===== src/rtl/dac_sample_feeder.sv =====
// ---------------------------------------------------------------------------
// dac_sample_feeder
//
// Purpose:
//   Drives the two AD9781 data buses. Both buses sit at MIDSCALE until the SPI
//   configuration sequencer reports config_done and enable is high. After a
//   settling delay the block primes a small FIFO and then streams one DAC1/DAC2
//   sample pair per clk. Underruns are flagged (sticky), counted (saturating),
//   and recovered from by re-priming.
//
// Optional feature (macro DAC_TEST_PATTERN_EN):
//   Adds input test_mode. In S_RUN with test_mode=1 the FIFO is left alone.
//   dac1 carries a free-running ramp and dac2 carries its bitwise inverse.
//   Without the macro the port and the ramp logic are absent.
//
// Ports:
//   clk, rst             single clock, synchronous active-high reset
//   config_done, enable  level inputs; either low aborts to S_WAIT and flushes
//   s_valid/s_ready      upstream pair handshake
//   s_data1/s_data2      upstream DAC1/DAC2 samples
//   dac1_data/dac2_data  registered DAC buses
//   dac_valid            dac*_data carry FIFO data (or ramp), not midscale fill
//   streaming            high in S_RUN
//   underflow            sticky underrun flag
//   underflow_cnt        underrun event count, saturates at 255
//   fifo_level           FIFO occupancy 0..FIFO_DEPTH
//   state_dbg            current FSM state (0 WAIT, 1 SETTLE, 2 PRIME, 3 RUN)
//
// Handshake: a pair transfers on a posedge where s_valid && s_ready are both
// high. s_ready depends only on registered state, never on s_valid. The source
// may hold s_valid and the data until the transfer happens.
// ---------------------------------------------------------------------------
module dac_sample_feeder #(
  parameter int                DATA_W      = 14,
  parameter int                FIFO_DEPTH  = 16,
  parameter int                PRIME_LEVEL = 8,
  parameter int                START_DELAY = 64,
  parameter logic [DATA_W-1:0] MIDSCALE    = 14'h2000,
  localparam int               LVL_W       = $clog2(FIFO_DEPTH) + 1
) (
  input  logic              clk,
  input  logic              rst,
  input  logic              config_done,
  input  logic              enable,
`ifdef DAC_TEST_PATTERN_EN
  input  logic              test_mode,
`endif
  input  logic              s_valid,
  output logic              s_ready,
  input  logic [DATA_W-1:0] s_data1,
  input  logic [DATA_W-1:0] s_data2,
  output logic [DATA_W-1:0] dac1_data,
  output logic [DATA_W-1:0] dac2_data,
  output logic              dac_valid,
  output logic              streaming,
  output logic              underflow,
  output logic [7:0]        underflow_cnt,
  output logic [LVL_W-1:0]  fifo_level,
  output logic [1:0]        state_dbg
);

  localparam int AW          = $clog2(FIFO_DEPTH);
  localparam int CNT_W       = (START_DELAY > 2) ? $clog2(START_DELAY) : 1;
  // START_DELAY of 0 or 1 both spend exactly one cycle in S_SETTLE.
  localparam int SETTLE_LAST = (START_DELAY > 0) ? START_DELAY - 1 : 0;

  typedef enum logic [1:0] {
    S_WAIT   = 2'd0,
    S_SETTLE = 2'd1,
    S_PRIME  = 2'd2,
    S_RUN    = 2'd3
  } state_t;

  state_t              state_q, state_d;
  logic [CNT_W-1:0]    settle_cnt_q, settle_cnt_d;
  // Pointers carry one extra wrap bit so full and empty are distinguishable.
  logic [AW:0]         wr_ptr_q, wr_ptr_d;
  logic [AW:0]         rd_ptr_q, rd_ptr_d;
  logic [DATA_W-1:0]   dac1_q, dac1_d;
  logic [DATA_W-1:0]   dac2_q, dac2_d;
  logic                dac_valid_q, dac_valid_d;
  logic                underflow_q, underflow_d;
  logic [7:0]          underflow_cnt_q, underflow_cnt_d;
`ifdef DAC_TEST_PATTERN_EN
  logic [DATA_W-1:0]   ramp_q, ramp_d;
`endif

  logic [DATA_W-1:0]   mem1_q [FIFO_DEPTH];
  logic [DATA_W-1:0]   mem2_q [FIFO_DEPTH];

  logic [LVL_W-1:0]    level;
  logic                fifo_empty;
  logic                push;
  logic                go;
  logic                settle_done;

  assign level       = wr_ptr_q - rd_ptr_q;
  assign fifo_empty  = (level == '0);
  assign s_ready     = (state_q != S_WAIT) && (level < LVL_W'(FIFO_DEPTH));
  assign push        = s_valid && s_ready;
  assign go          = enable && config_done;
  assign settle_done = (settle_cnt_q == CNT_W'(SETTLE_LAST));

  always_comb begin
    state_d         = state_q;
    settle_cnt_d    = settle_cnt_q;
    wr_ptr_d        = wr_ptr_q + (AW + 1)'(push);
    rd_ptr_d        = rd_ptr_q;
    dac1_d          = dac1_q;
    dac2_d          = dac2_q;
    dac_valid_d     = dac_valid_q;
    underflow_d     = underflow_q;
    underflow_cnt_d = underflow_cnt_q;
`ifdef DAC_TEST_PATTERN_EN
    ramp_d          = ramp_q;
`endif

    case (state_q)
      S_WAIT: begin
        dac1_d      = MIDSCALE;
        dac2_d      = MIDSCALE;
        dac_valid_d = 1'b0;
        if (go) begin
          state_d      = S_SETTLE;
          settle_cnt_d = '0;
        end
      end

      S_SETTLE: begin
        dac1_d       = MIDSCALE;
        dac2_d       = MIDSCALE;
        dac_valid_d  = 1'b0;
        settle_cnt_d = settle_cnt_q + CNT_W'(1);
        if (settle_done) begin
          state_d = S_PRIME;
        end
      end

      S_PRIME: begin
        dac1_d      = MIDSCALE;
        dac2_d      = MIDSCALE;
        dac_valid_d = 1'b0;
        if (level >= LVL_W'(PRIME_LEVEL)) begin
          state_d = S_RUN;
`ifdef DAC_TEST_PATTERN_EN
          ramp_d  = '0;
`endif
        end
      end

      S_RUN: begin
`ifdef DAC_TEST_PATTERN_EN
        if (test_mode) begin
          // Ramp replaces FIFO data; the FIFO is neither popped nor checked.
          dac1_d      = ramp_q;
          dac2_d      = ~ramp_q;
          dac_valid_d = 1'b1;
          ramp_d      = ramp_q + DATA_W'(1);
        end else
`endif
        if (fifo_empty) begin
          // No bypass: a word pushed this same cycle is stored, not output.
          dac1_d      = MIDSCALE;
          dac2_d      = MIDSCALE;
          dac_valid_d = 1'b0;
          underflow_d = 1'b1;
          if (underflow_cnt_q != 8'hFF) begin
            underflow_cnt_d = underflow_cnt_q + 8'd1;
          end
          state_d = S_PRIME;
        end else begin
          dac1_d      = mem1_q[rd_ptr_q[AW-1:0]];
          dac2_d      = mem2_q[rd_ptr_q[AW-1:0]];
          dac_valid_d = 1'b1;
          rd_ptr_d    = rd_ptr_q + (AW + 1)'(1);
        end
      end

      default: begin
        state_d = S_WAIT;
      end
    endcase

    // Abort wins over everything: flush, midscale, and no underrun is booked
    // for a pop that the abort cancelled.
    if (!go) begin
      state_d         = S_WAIT;
      wr_ptr_d        = '0;
      rd_ptr_d        = '0;
      dac1_d          = MIDSCALE;
      dac2_d          = MIDSCALE;
      dac_valid_d     = 1'b0;
      underflow_d     = underflow_q;
      underflow_cnt_d = underflow_cnt_q;
    end
  end

  always_ff @(posedge clk) begin
    if (rst) begin
      state_q         <= S_WAIT;
      settle_cnt_q    <= '0;
      wr_ptr_q        <= '0;
      rd_ptr_q        <= '0;
      dac1_q          <= MIDSCALE;
      dac2_q          <= MIDSCALE;
      dac_valid_q     <= 1'b0;
      underflow_q     <= 1'b0;
      underflow_cnt_q <= 8'd0;
    end else begin
      state_q         <= state_d;
      settle_cnt_q    <= settle_cnt_d;
      wr_ptr_q        <= wr_ptr_d;
      rd_ptr_q        <= rd_ptr_d;
      dac1_q          <= dac1_d;
      dac2_q          <= dac2_d;
      dac_valid_q     <= dac_valid_d;
      underflow_q     <= underflow_d;
      underflow_cnt_q <= underflow_cnt_d;
    end
  end

`ifdef DAC_TEST_PATTERN_EN
  always_ff @(posedge clk) begin
    if (rst) begin
      ramp_q <= '0;
    end else begin
      ramp_q <= ramp_d;
    end
  end
`endif

  // Storage needs no reset: occupancy is defined by the pointers alone.
  always_ff @(posedge clk) begin
    if (push) begin
      mem1_q[wr_ptr_q[AW-1:0]] <= s_data1;
      mem2_q[wr_ptr_q[AW-1:0]] <= s_data2;
    end
  end

  assign dac1_data     = dac1_q;
  assign dac2_data     = dac2_q;
  assign dac_valid     = dac_valid_q;
  assign streaming     = (state_q == S_RUN);
  assign underflow     = underflow_q;
  assign underflow_cnt = underflow_cnt_q;
  assign fifo_level    = level;
  assign state_dbg     = state_q;

endmodule

===== config.mk =====
export PLATFORM = asap7
export DESIGN_NAME = dac_sample_feeder
export DESIGN_NICKNAME = d
export VERILOG_FILES = /design/src/rtl/dac_sample_feeder.sv
export SDC_FILE = /design/constraint.sdc
export NUM_CORES = 1
export LEC_CHECK = 0
export BUFFER_PORTS_ARGS = -buffer_cell BUFx4_ASAP7_75t_R
export CAP_MARGIN = 25
export CORE_UTILIZATION = 40
export CORNER = WC
export CTS_BUF_LIST = BUFx8_ASAP7_75t_R
export CTS_CLUSTER_SIZE = 30
export DETAILED_ROUTE_END_ITERATION = 10
export PLACE_DENSITY = 0.58
export SYNTH_ARGS = -nofsm -noshare
export SYNTH_HDL_FRONTEND = slang
export SYNTH_SLANG_ARGS = --single-unit

===== constraint.sdc =====
# times in ps, capacitances in fF
create_clock -name clk -period 780 [get_ports clk]
set_input_delay 117 -clock clk [delete_from_list [all_inputs] [get_ports clk]]
set_output_delay 117 -clock clk [all_outputs]
set_load 0.5 [all_outputs]

==> summary.md, run 1 <==
| Metric | Value |
|---|---|
| Adder-cell area share of the yosys netlist | `0.160%` |
| Sw frac | `20.4%` |
| Post-Syn Nets | `2,734` |
| Fmax | `1410 MHz` |
| Overall routing resource usage | `8.98%` |
| Rel. slew slack | `26.8%` |
| First-pass GRT wire length | `11,000 um` |
| First DRT Iteration DRCs | `497` |
| Post-synthesis compound-gate area fraction | `21.7%` |
| Synthesized flop and latch total | `508` |
| Async SR Flop Fraction | `0%` |
| Net Sw Power | `248 uW` |
| Sequential share of power | `51.9%` |
| H-tree depth | `3` |
| Postcts setup bufs | `0` |
| Setup Skew | `7.85 ps` |
| Fin crit share | `90.8%` |
| Crit path launch type | `register` |
| Clock Sinks | `508` |
| Fin. Hold Viols | `0` |
| Die Y-Extent | `31.1 um` |
| Cells on worst reg2reg path | `10` |
| Port Buffer Count | `79` |
| Pwr dens | `3400 mW/mm^2` |
| Detailed-route via count | `22,095` |
| Simple-gate share of the synthesized area | `24.1%` |
| CTS tree | `built` |
| Detailed Routing Iterations Pass 1 | `4` |
| Slew Viols, Final | `0` |
| Commonest cells in the netlist | `DFFHQNx1, NOR2x1, AO21x1, NAND2x1, INVx1` |
| Reg2Reg Setup Slack | `72 ps` |
| Clock power share | `43.0%` |
| Worst-path cell chain | `INVx1, AND2x2, FAx1, MAJx2, AO21x2, AND4x2, AND4x2, BUFx5, NOR2x1, AO21x2` |
| Setup TNS | `0 ps` |
| Pint | `962 uW` |
| Root buf cell | `BUFx8` |
| Initial core utilization | `40.3%` |
| Main combinational cell family by area after synthesis | `simple AND/OR/NAND/NOR gates` |
| Diodes inserted | `0` |
| Worst Tran Pin Value | `234 ps` |
| Seq/Total Area, Yosys | `43.9%` |
| WHS Endpoint | `settle_cnt_q[4]` |
| Share of cells above drive strength 1 | `22.6%` |
| RSZ-0062 raised after global routing | `false` |
| Die footprint | `964 um^2` |
| Count leader, synth | `DFFHQNx1` |
| Vias in the first global route | `19,997` |
| Critical path endpoint category | `register` |
| CP max FO | `17` |
| Crit-path leading delay family | `simple AND/OR/NAND/NOR gates` |
| WP data arrival | `824 ps` |
| GRT overflow | `0` |
| FP Rows | `107` |
| Via-per-instance ratio | `7.40` |
| Final setup viols | `0` |
| Syn. warnings | `1` |
| Longest Clk Path Bufs | `3` |
| Crit Path Class | `register to register` |
| R2r endpoint | `mem1_q[11][0]` |
| Shortest period the worst path allows | `708 ps` |
| Cell variety after synth | `34` |
| Post-synth top area cell | `DFFHQNx1` |
| Worst EP required | `896 ps` |
| Worst Hold Depth | `2` |
| Worst setup margin | `71.8 ps` |
| Syn-to-layout area delta | `5.67%` |
| CTS Buf Count | `66` |
| Clock transition at path regs | `21 ps` |
| Die outline width | `31.1 um` |
| Synth Instances | `2,699` |
| Reg2reg start | `rd_ptr_q[0]` |
| Pre-CTS setup slack | `86.6 ps` |
| Hold Startpoint | `rst` |
| Routed wire length | `7360 um` |
| Dpl hpwl | `4270 um` |
| CP peak stage delay | `118 ps` |
| Main synth FF type | `DFFHQNx1` |
| WL/cell | `2.46 um` |
| Final Power | `1.21 mW` |
| Worst-Skew Late Latency | `125 ps` |
| Number of remaining DRC errors | `0` |
| Mean Syn Cell Area | `0.125 um^2` |
| Static leakage | `4780 nW` |
| Post-Syn Area | `338 um^2` |
| Routability cong. | `0.556` |
| Combinational power share | `5.0%` |
| Status | `completed` |
| CP max stage cell | `AND4x2` |
| I/O pins | `80` |
| Post_cts resized | `0` |
| Worst IR drop on VDD | `1.32 mV` |
| Pin count of the biggest net entering global routing | `72` |
| Antenna-violating nets left | `0` |
| Worst path bufs/invs | `2` |
| Number of max-capacitance violations reported | `0` |
| Nets@finish | `2,708` |
| Synth top area share | `43.9%` |
| Post-synthesis xor/xnor area fraction | `0.665%` |
| CTS Hold Bufs | `0` |
| Core Region | `838 um^2` |
| Synth area leaders | `DFFHQNx1, NOR2x1, AO21x1` |
| Hold Crit Class | `input pin to register` |
worst max-delay path by stage:
| stage | end | cells past startpoint | start |
|---|---|---|---|
| final | mem1_q[11][0] | 10 | rd_ptr_q[0] |
| after global routing | mem1_q[11][0] | 10 | rd_ptr_q[0] |
| after CTS | mem1_q[11][0] | 10 | rd_ptr_q[0] |
| after detailed placement | mem1_q[11][0] | 10 | rd_ptr_q[0] |
| after global placement | mem1_q[11][0] | 10 | rd_ptr_q[0] |
| after floorplan | dac1_data[10] | 11 | rd_ptr_q[0] |
kinds of logic (layout without fill, tap and decap cells):
kind of cell / Yosys count / after routing
and+or+nand+nor: 925 / 925
AOI/OAI and AO/OA: 736 / 736
buffers and inverters: 513 / 531
DFF: 508 / 508
xor gates and xnor gates: 14 / 14
adders and majority gates: 3 / 3
layer usage:
layer  vias to the layer above  global-route usage, %  wire [um]
M4                         132                   1.91        550
M3                         977                   17.7       3430
M7                           -                      0          0
M2                       12218                   21.9       3160
M5                           0                   2.22        208
M1                        8768                      -          -
M6                           0                      0          0
registers in the layout (all words and copies together) (netlist names), named ones only:
| register | count |
|---|---|
| underflow | 1 |
| mem2_q | 224 |
| mem1_q | 224 |
| rd_ptr_q | 5 |
| dac_valid | 1 |
| underflow_cnt | 8 |
| dac1_data | 14 |
| wr_ptr_q | 5 |
| state_dbg | 2 |
| settle_cnt_q | 6 |
| dac2_data | 14 |
area by class of cell:
| class | count | area (um^2) |
|---|---|---|
| Clock buffer | 89 | 15.6 |
| Multi-Input combinational cell | 1678 | 157 |
| Fill cell | 4126 | 481 |
| Clock inverter | 23 | 1.14 |
| Inverter | 285 | 12.6 |
| Timing Repair Buffer | 134 | 14.0 |
| Tap cell | 268 | 7.81 |
| Sequential cell | 508 | 148 |
metrics by stage:
stage | std cells | hold WS [ps] | instance area [um^2] | util [%]
2_1_floorplan | 2699 | 94.6 | 338 | -
3_3_place_gp | 2873 | 99.5 | 340 | 40.6
5_1_grt | 2985 | 18.7 | 357 | 42.6
6_report | 2985 | 28.9 | 357 | 42.6
3_5_place_dp | 2873 | 101 | 340 | 40.6
4_1_cts | 2985 | 19.4 | 357 | 42.6
power by group through the flow:
stage	Sequential, mW	Clock [mW]	Combinational, mW
3_3_place_gp	0.650	0	0.0606
5_1_grt	0.630	0.551	0.0641
3_5_place_dp	0.650	0	0.0609
4_1_cts	0.630	0.530	0.0612
2_1_floorplan	0.649	0	0.0520
6_report	0.630	0.523	0.0612
layout by cell type, fill, tap and decap left out, drive strengths merged, types with 2 or more instances in the layout:
cell	Yosys	final
OA21	92	92
AOI21	4	4
DFFHQN	508	508
AND5	2	2
AND2	17	17
BUF	228	223
OR4	4	4
NOR2	403	403
XOR2	2	2
NAND2	292	292
INV	285	308
AO21	403	403
OR3	118	118
OA211	227	227
AND4	12	12
OAI21	8	8
XNOR2	12	12
FA	2	2
OR2	3	3
AND3	71	71
Power figures use the tool's default switching activity.
==> inputs of run 2 (changes only) <==
--- a/config.mk
+++ b/config.mk
@@ -13,6 +13,7 @@
 export CTS_CLUSTER_SIZE = 30
 export DETAILED_ROUTE_END_ITERATION = 10
 export PLACE_DENSITY = 0.58
+export RECOVER_POWER = 25
 export SYNTH_ARGS = -nofsm -noshare
 export SYNTH_HDL_FRONTEND = slang
 export SYNTH_SLANG_ARGS = --single-unit
==> run 2 against run 1 <==
The run now ends with slew limit unresolved; critical path depth decreased by 5; count of clock-buffer cells in the layout unchanged; combinational power hardly changed; sequential power is essentially flat; clock skew is 0.33 ps higher; register-to-register slack lost 26 ps; hold slack got worse by 0.15 ps; first-iteration DRC count rose by 1.8%; worst setup slack worse by 26 ps; critical path type unchanged.
==> summary.md, run 2 (synthesis gave the netlist of run 1 again) <==
| Metric | Value |
|---|---|
| Setup Skew | `8.18 ps (was 7.85 ps)` |
| GRT overflow | `0 (unchanged)` |
| Pin count of the biggest net entering global routing | `72 (unchanged)` |
| WP data arrival | `847 ps (was 824 ps)` |
| Pwr dens | `3410 mW/mm^2 (was 3400 mW/mm^2)` |
| CTS Hold Bufs | `0 (unchanged)` |
| Reg2Reg Setup Slack | `46 ps (was 72 ps)` |
| Longest Clk Path Bufs | `3 (unchanged)` |
| Clock Sinks | `508 (unchanged)` |
| Die footprint | `964 um^2 (unchanged)` |
| Status | `finished with violations (was completed)` |
| Cells on worst reg2reg path | `5 (was 10)` |
| Worst Tran Pin Value | `400 ps (was 234 ps)` |
| Dpl hpwl | `4270 um (unchanged)` |
| Clock transition at path regs | `22 ps (was 21 ps)` |
| Routed wire length | `7360 um (about the same)` |
| Nets@finish | `2,708 (unchanged)` |
| Top layer in use | `M5 (unchanged)` |
| Hold Crit Class | `input pin to register (unchanged)` |
| M4 Routed Length | `570 um (was 550 um)` |
| Worst Setup EP | `dac1_data[13] (was mem1_q[11][0])` |
| Fmax | `1360 MHz (was 1410 MHz)` |
| Die outline width | `31.1 um (unchanged)` |
| Initial core utilization | `40.3% (unchanged)` |
| CP max FO | `58 (was 17)` |
| Finished layout cell area | `356 um^2 (was 357 um^2)` |
| Number of max-capacitance violations reported | `0 (unchanged)` |
| Antenna-violating nets left | `0 (unchanged)` |
| Slew Viols, Final | `97 (was 0)` |
| Cell Area, Placed | `340 um^2 (unchanged)` |
| Core Region | `838 um^2 (unchanged)` |
| Worst-Skew Late Latency | `125 ps (about the same)` |
| Worst setup margin | `45.5 ps (was 71.8 ps)` |
| Shortest period the worst path allows | `734 ps (was 708 ps)` |
| Fin. Hold Viols | `0 (unchanged)` |
| Final setup viols | `0 (unchanged)` |
| CTS Buf Count | `66 (unchanged)` |
| CTS tree | `built (unchanged)` |
| Critical path endpoint category | `register (unchanged)` |
| Static leakage | `4770 nW (was 4780 nW)` |
| R2r endpoint | `dac1_data[13] (was mem1_q[11][0])` |
| I/O pins | `80 (unchanged)` |
| M2 WL | `3150 um (was 3160 um)` |
| Detailed-route via count | `22,249 (was 22,095)` |
| Routability cong. | `0.556 (unchanged)` |
| Post_cts resized | `0 (unchanged)` |
| Via-per-instance ratio | `7.45 (was 7.40)` |
| Diodes inserted | `0 (unchanged)` |
| Fillcell total | `4,129 (was 4,126)` |
| First-pass GRT wire length | `11,000 um (unchanged)` |
| Worst IR drop on VDD | `1.32 mV (about the same)` |
| Syn-to-layout area delta | `5.59% (was 5.67%)` |
| Crit path launch type | `register (unchanged)` |
| First DRT Iteration DRCs | `506 (was 497)` |
| Postcts setup bufs | `0 (unchanged)` |
| Crit Path Class | `register to register (unchanged)` |
| Commonest non-fill, non-tap cell in the layout | `DFFHQNx1 (unchanged)` |
| Routed wl M3 | `3440 um (was 3430 um)` |
| RSZ-0062 raised after global routing | `false (unchanged)` |
| Port Buffer Count | `79 (unchanged)` |
| Failing checks | `slew limit` |
| Vias in the first global route | `19,997 (unchanged)` |
| Most frequent cells in the layout | `DFFHQNx1, NOR2x1, AO21x1 (unchanged)` |
| Fin crit share | `94.2% (was 90.8%)` |
| FP Rows | `107 (unchanged)` |
| H-tree depth | `3 (unchanged)` |
| Rel. slew slack | `-25.0% (was 26.8%)` |
| Number of remaining DRC errors | `0 (unchanged)` |
| Overall routing resource usage | `8.98% (unchanged)` |
| Die Y-Extent | `31.1 um (unchanged)` |
| Setup TNS | `0 ps (unchanged)` |
| Root buf cell | `BUFx8 (unchanged)` |
| Final Power | `1.21 mW (about the same)` |
| Pre-CTS setup slack | `86.6 ps (unchanged)` |
| Share of cells above drive strength 1 | `22.6% (about the same)` |
| WL/cell | `2.47 um (was 2.46 um)` |
| Worst EP required | `892 ps (was 896 ps)` |
| Detailed Routing Iterations Pass 1 | `4 (unchanged)` |
-- run 2: cell types whose count changed in the layout (fill, tap and decap cells not counted) --
cell / previous run / this run
BUFx5: 14 / 12
BUFx2: 17 / 21
BUFx6f: 17 / 15
AO21x2: 21 / 20
AO21x1: 382 / 383
-- run 2: worst min path at each step --
stage | start | to | cells past startpoint
2_1_floorplan | underflow_cnt[7] | underflow_cnt[6] | 1
3_3_place_gp | underflow_cnt[7] | underflow_cnt[6] | 1
3_5_place_dp | mem2_q[4][13] | mem2_q[4][13] | 2
4_1_cts | rst | settle_cnt_q[4] | 2
5_1_grt | rst | settle_cnt_q[4] | 2
6_report | rst | settle_cnt_q[4] | 2
-- run 2: worst max-delay path, stage by stage, from the launching register on --
cell,delay (ps)
DFFHQNx3,160
BUFx2,200
INVx1,154
OR3x1,75
AND3x1,31
OR4x1,66
-- run 2: per-layer routing --
metal | GRT usage [%] | vias to the layer above
M7 | 0 | -
M6 | 0 | 0
M5 | 2.22 | 0
M4 | 1.91 | 129
M3 | 17.7 | 1023
M2 | 21.9 | 12329
M1 | - | 8768
-- run 2: cell type report --
cell class / count / area (um^2) / area share, %
inverters: 285 / 12.6 / 3.54
well taps: 268 / 7.81 / 2.19
multi-input cells: 1678 / 157 / 44.1
flip-flops and latches: 508 / 148 / 41.6
clock inverters: 23 / 1.14 / 0.319
repair buffers: 134 / 13.8 / 3.87
clock buffers: 89 / 15.6 / 4.37
-- run 2: per-stage QoR --
stage          util (%)  cells  hold slack [ps]
2_1_floorplan         -   2699             94.6
3_3_place_gp       40.6   2873             99.5
3_5_place_dp       40.6   2873              101
4_1_cts            42.6   2985             19.4
5_1_grt            42.6   2985             18.7
6_report           42.6   2985             28.7
-- run 2: power breakdown --
group	internal (mW)	switching (mW)
Combinational	0.0347	0.0236
Sequential	0.621	0.00733
Clock	0.306	0.217
==> inputs of run 3 (changes only) <==
--- a/config.mk
+++ b/config.mk
@@ -7,6 +7,8 @@
 export LEC_CHECK = 0
 export BUFFER_PORTS_ARGS = -buffer_cell BUFx4_ASAP7_75t_R
 export CAP_MARGIN = 25
+export CORE_ASPECT_RATIO = 1.1
+export CORE_MARGIN = 1
 export CORE_UTILIZATION = 40
 export CORNER = WC
 export CTS_BUF_LIST = BUFx8_ASAP7_75t_R
==> run 3 against run 2 <==
The run now ends clean; register-to-register slack barely moved; combinational power is 1% higher; global-route usage decreased by 0.28 points; hold slack worse by 9.2 ps; total power down 4.7%; critical endpoint is now mem1_q[0][10].
==> summary.md, run 3 (synthesis gave the netlist of run 1 again) <==
| Metric | Value |
|---|---|
| Die Y-Extent | `32.5 um (was 31.1 um)` |
| Clock Sinks | `508 (unchanged)` |
| Post_cts resized | `0 (unchanged)` |
| CP dominant cell by count | `AO21x1` |
| Diodes inserted | `0 (unchanged)` |
| Crit-path leading delay family | `simple AND/OR/NAND/NOR gates (was buffers and inverters)` |
| Detailed Routing Iterations Pass 1 | `3 (was 4)` |
| Commonest non-fill, non-tap cell in the layout | `DFFHQNx1 (unchanged)` |
| Crit path launch type | `register (unchanged)` |
| Setup Skew | `10.4 ps (was 8.18 ps)` |
| Nets@finish | `2,703 (was 2,708)` |
| Die outline width | `29.7 um (was 31.1 um)` |
| Status | `completed (was finished with violations)` |
| RSZ-0062 raised after global routing | `false (unchanged)` |
| Antenna-violating nets left | `0 (unchanged)` |
| Share of cells above drive strength 1 | `22.4% (was 22.6%)` |
| Pin count of the biggest net entering global routing | `63 (was 72)` |
| Static leakage | `4720 nW (was 4770 nW)` |
| CP max stage cell | `DFFHQNx1 (was BUFx2)` |
| Sequential share of power | `54.5% (was 51.9%)` |
| Cells on worst reg2reg path | `11 (was 5)` |
| M2 WL | `3030 um (was 3150 um)` |
| Reg2reg start | `rd_ptr_q[0]` |
| H-tree depth | `2 (was 3)` |
| Worst EP required | `901 ps (was 892 ps)` |
| Fin crit share | `94.1% (was 94.2%)` |
| Most frequent cells in the layout | `DFFHQNx1, NOR2x1, AO21x1 (unchanged)` |
| CP peak stage delay | `102 ps (was 200 ps)` |
| Worst-path cell chain | `INVx1, AND2x2, FAx1, MAJx2, AO21x1, AND4x2, BUFx2, AND5x1, BUFx3, NOR2x1, AO21x1 (was BUFx2, INVx1, OR3x1, AND3x1, OR4x1)` |
| Longest Clk Path Bufs | `3 (unchanged)` |
| Port Buffer Count | `79 (unchanged)` |
| WHS Endpoint | `settle_cnt_q[4] (unchanged)` |
| Stages on the worst setup path | `11 (was 5)` |
| Initial core utilization | `40.4% (was 40.3%)` |
| Cell Area, Placed | `340 um^2 (about the same)` |
| Pint | `909 uW (was 962 uW)` |
| Routability cong. | `0.538 (was 0.556)` |
| Syn-to-layout area delta | `4.96% (was 5.59%)` |
| Clock power share | `40.2% (was 43.1%)` |
| Final setup viols | `0 (unchanged)` |
| R2r endpoint | `mem1_q[0][10] (was dac1_data[13])` |
| Net Sw Power | `243 uW (was 248 uW)` |
| FP Rows | `112 (was 107)` |
| Clock transition at path regs | `22 ps (about the same)` |
| Detailed-route via count | `21,909 (was 22,249)` |
| First DRT Iteration DRCs | `491 (was 506)` |
| Overall routing resource usage | `8.70% (was 8.98%)` |
| Crit Path Class | `register to register (unchanged)` |
| Hold Startpoint | `rst (unchanged)` |
| WP data arrival | `855 ps (was 847 ps)` |
| I/O pins | `80 (unchanged)` |
| GRT overflow | `0 (unchanged)` |
| Fin. Hold Viols | `0 (unchanged)` |
| Setup TNS | `0 ps (unchanged)` |
| Via-per-instance ratio | `7.33 (was 7.45)` |
| Worst Hold Depth | `2 (unchanged)` |
| Fmax | `1360 MHz (about the same)` |
| Worst IR drop on VDD | `1.25 mV (was 1.32 mV)` |
| Postcts setup bufs | `0 (unchanged)` |
| Worst-Skew Late Latency | `131 ps (was 125 ps)` |
| Worst Tran Pin Value | `300 ps (was 400 ps)` |
| CTS Hold Bufs | `0 (unchanged)` |
| Dpl hpwl | `4150 um (was 4270 um)` |
| Number of max-capacitance violations reported | `0 (unchanged)` |
| CTS Buf Count | `60 (was 66)` |
| Pwr dens | `3270 mW/mm^2 (was 3410 mW/mm^2)` |
| Root buf cell | `BUFx8 (unchanged)` |
| Reg2Reg Setup Slack | `46 ps (about the same)` |
| M4 Routed Length | `561 um (was 570 um)` |
| Hold Crit Class | `input pin to register (unchanged)` |
| Finished layout cell area | `354 um^2 (was 356 um^2)` |
| Combinational power share | `5.4% (was 5.0%)` |
| Critical path endpoint category | `register (unchanged)` |
| Worst path bufs/invs | `3 (was 2)` |
| Routed wl M3 | `3320 um (was 3440 um)` |
| Rel. slew slack | `6.23% (was -25.0%)` |
| Die footprint | `964 um^2 (about the same)` |
| Shortest period the worst path allows | `734 ps (about the same)` |
| Vias in the first global route | `20,052 (was 19,997)` |
| CTS tree | `built (unchanged)` |
| Core Region | `836 um^2 (was 838 um^2)` |
| WL/cell | `2.35 um (was 2.47 um)` |
| CP max FO | `30 (was 58)` |
| Routed wire length | `7030 um (was 7360 um)` |
| Slew Viols, Final | `0 (was 97)` |
| Number of remaining DRC errors | `0 (unchanged)` |
| First-pass GRT wire length | `10,800 um (was 11,000 um)` |
| Sw frac | `21.0% (was 20.4%)` |
## run 3: worst max-delay path by stage
| stage | end | startpoint | slack (ps) |
|---|---|---|---|
| floorplan | dac1_data[10] | rd_ptr_q[0] | 142 |
| global placement | mem1_q[0][7] | rd_ptr_q[0] | 79 |
| detailed placement | mem2_q[0][5] | rd_ptr_q[0] | 69 |
| CTS | mem1_q[0][6] | rd_ptr_q[0] | 60 |
| global route | mem1_q[0][7] | rd_ptr_q[0] | 23 |
| finish | mem1_q[0][10] | rd_ptr_q[0] | 46 |
## run 3: layout make-up
type                       count  area, um^2
multi-input combinational   1678         157
sequential                   508         148
inverter                     285        12.6
tap                          281        8.19
clock inverter                29        1.57
fill                        4046         482
timing repair buffer         135        13.6
clock buffer                  73        12.8
## run 3: per-layer routing
layer / up-vias / global-route usage, % / part of all wire, %
M1: 8754 / - / -
M2: 12133 / 21.3 / 43
M3: 902 / 17.6 / 47
M4: 120 / 1.95 / 8.0
M5: 0 / 1.32 / 1.7
M6: 0 / 0 / 0
M7: - / 0 / 0
## run 3: power groups by stage
stage / combinational (mW) / clock [mW] / sequential [mW]
after floorplan: 0.0520 / 0 / 0.649
after global placement: 0.0617 / 0 / 0.650
after detailed placement: 0.0621 / 0 / 0.650
after CTS: 0.0624 / 0.473 / 0.630
after global routing: 0.0653 / 0.495 / 0.630
final: 0.0620 / 0.465 / 0.630
## run 3: metrics by stage
stage | hold WS [ps] | power, mW | setup slack (ps) | cells | util [%]
5_1_grt | 9.72 | 1.19 | 22.6 | 2989 | 42.4
4_1_cts | 9.59 | 1.17 | 59.8 | 2989 | 42.4
3_5_place_dp | 101 | 0.712 | 68.6 | 2887 | 40.7
6_report | 19.5 | 1.16 | 45.7 | 2989 | 42.4
3_3_place_gp | 99.7 | 0.712 | 79.3 | 2887 | 40.7
2_1_floorplan | 94.6 | 0.701 | 142 | 2699 | -
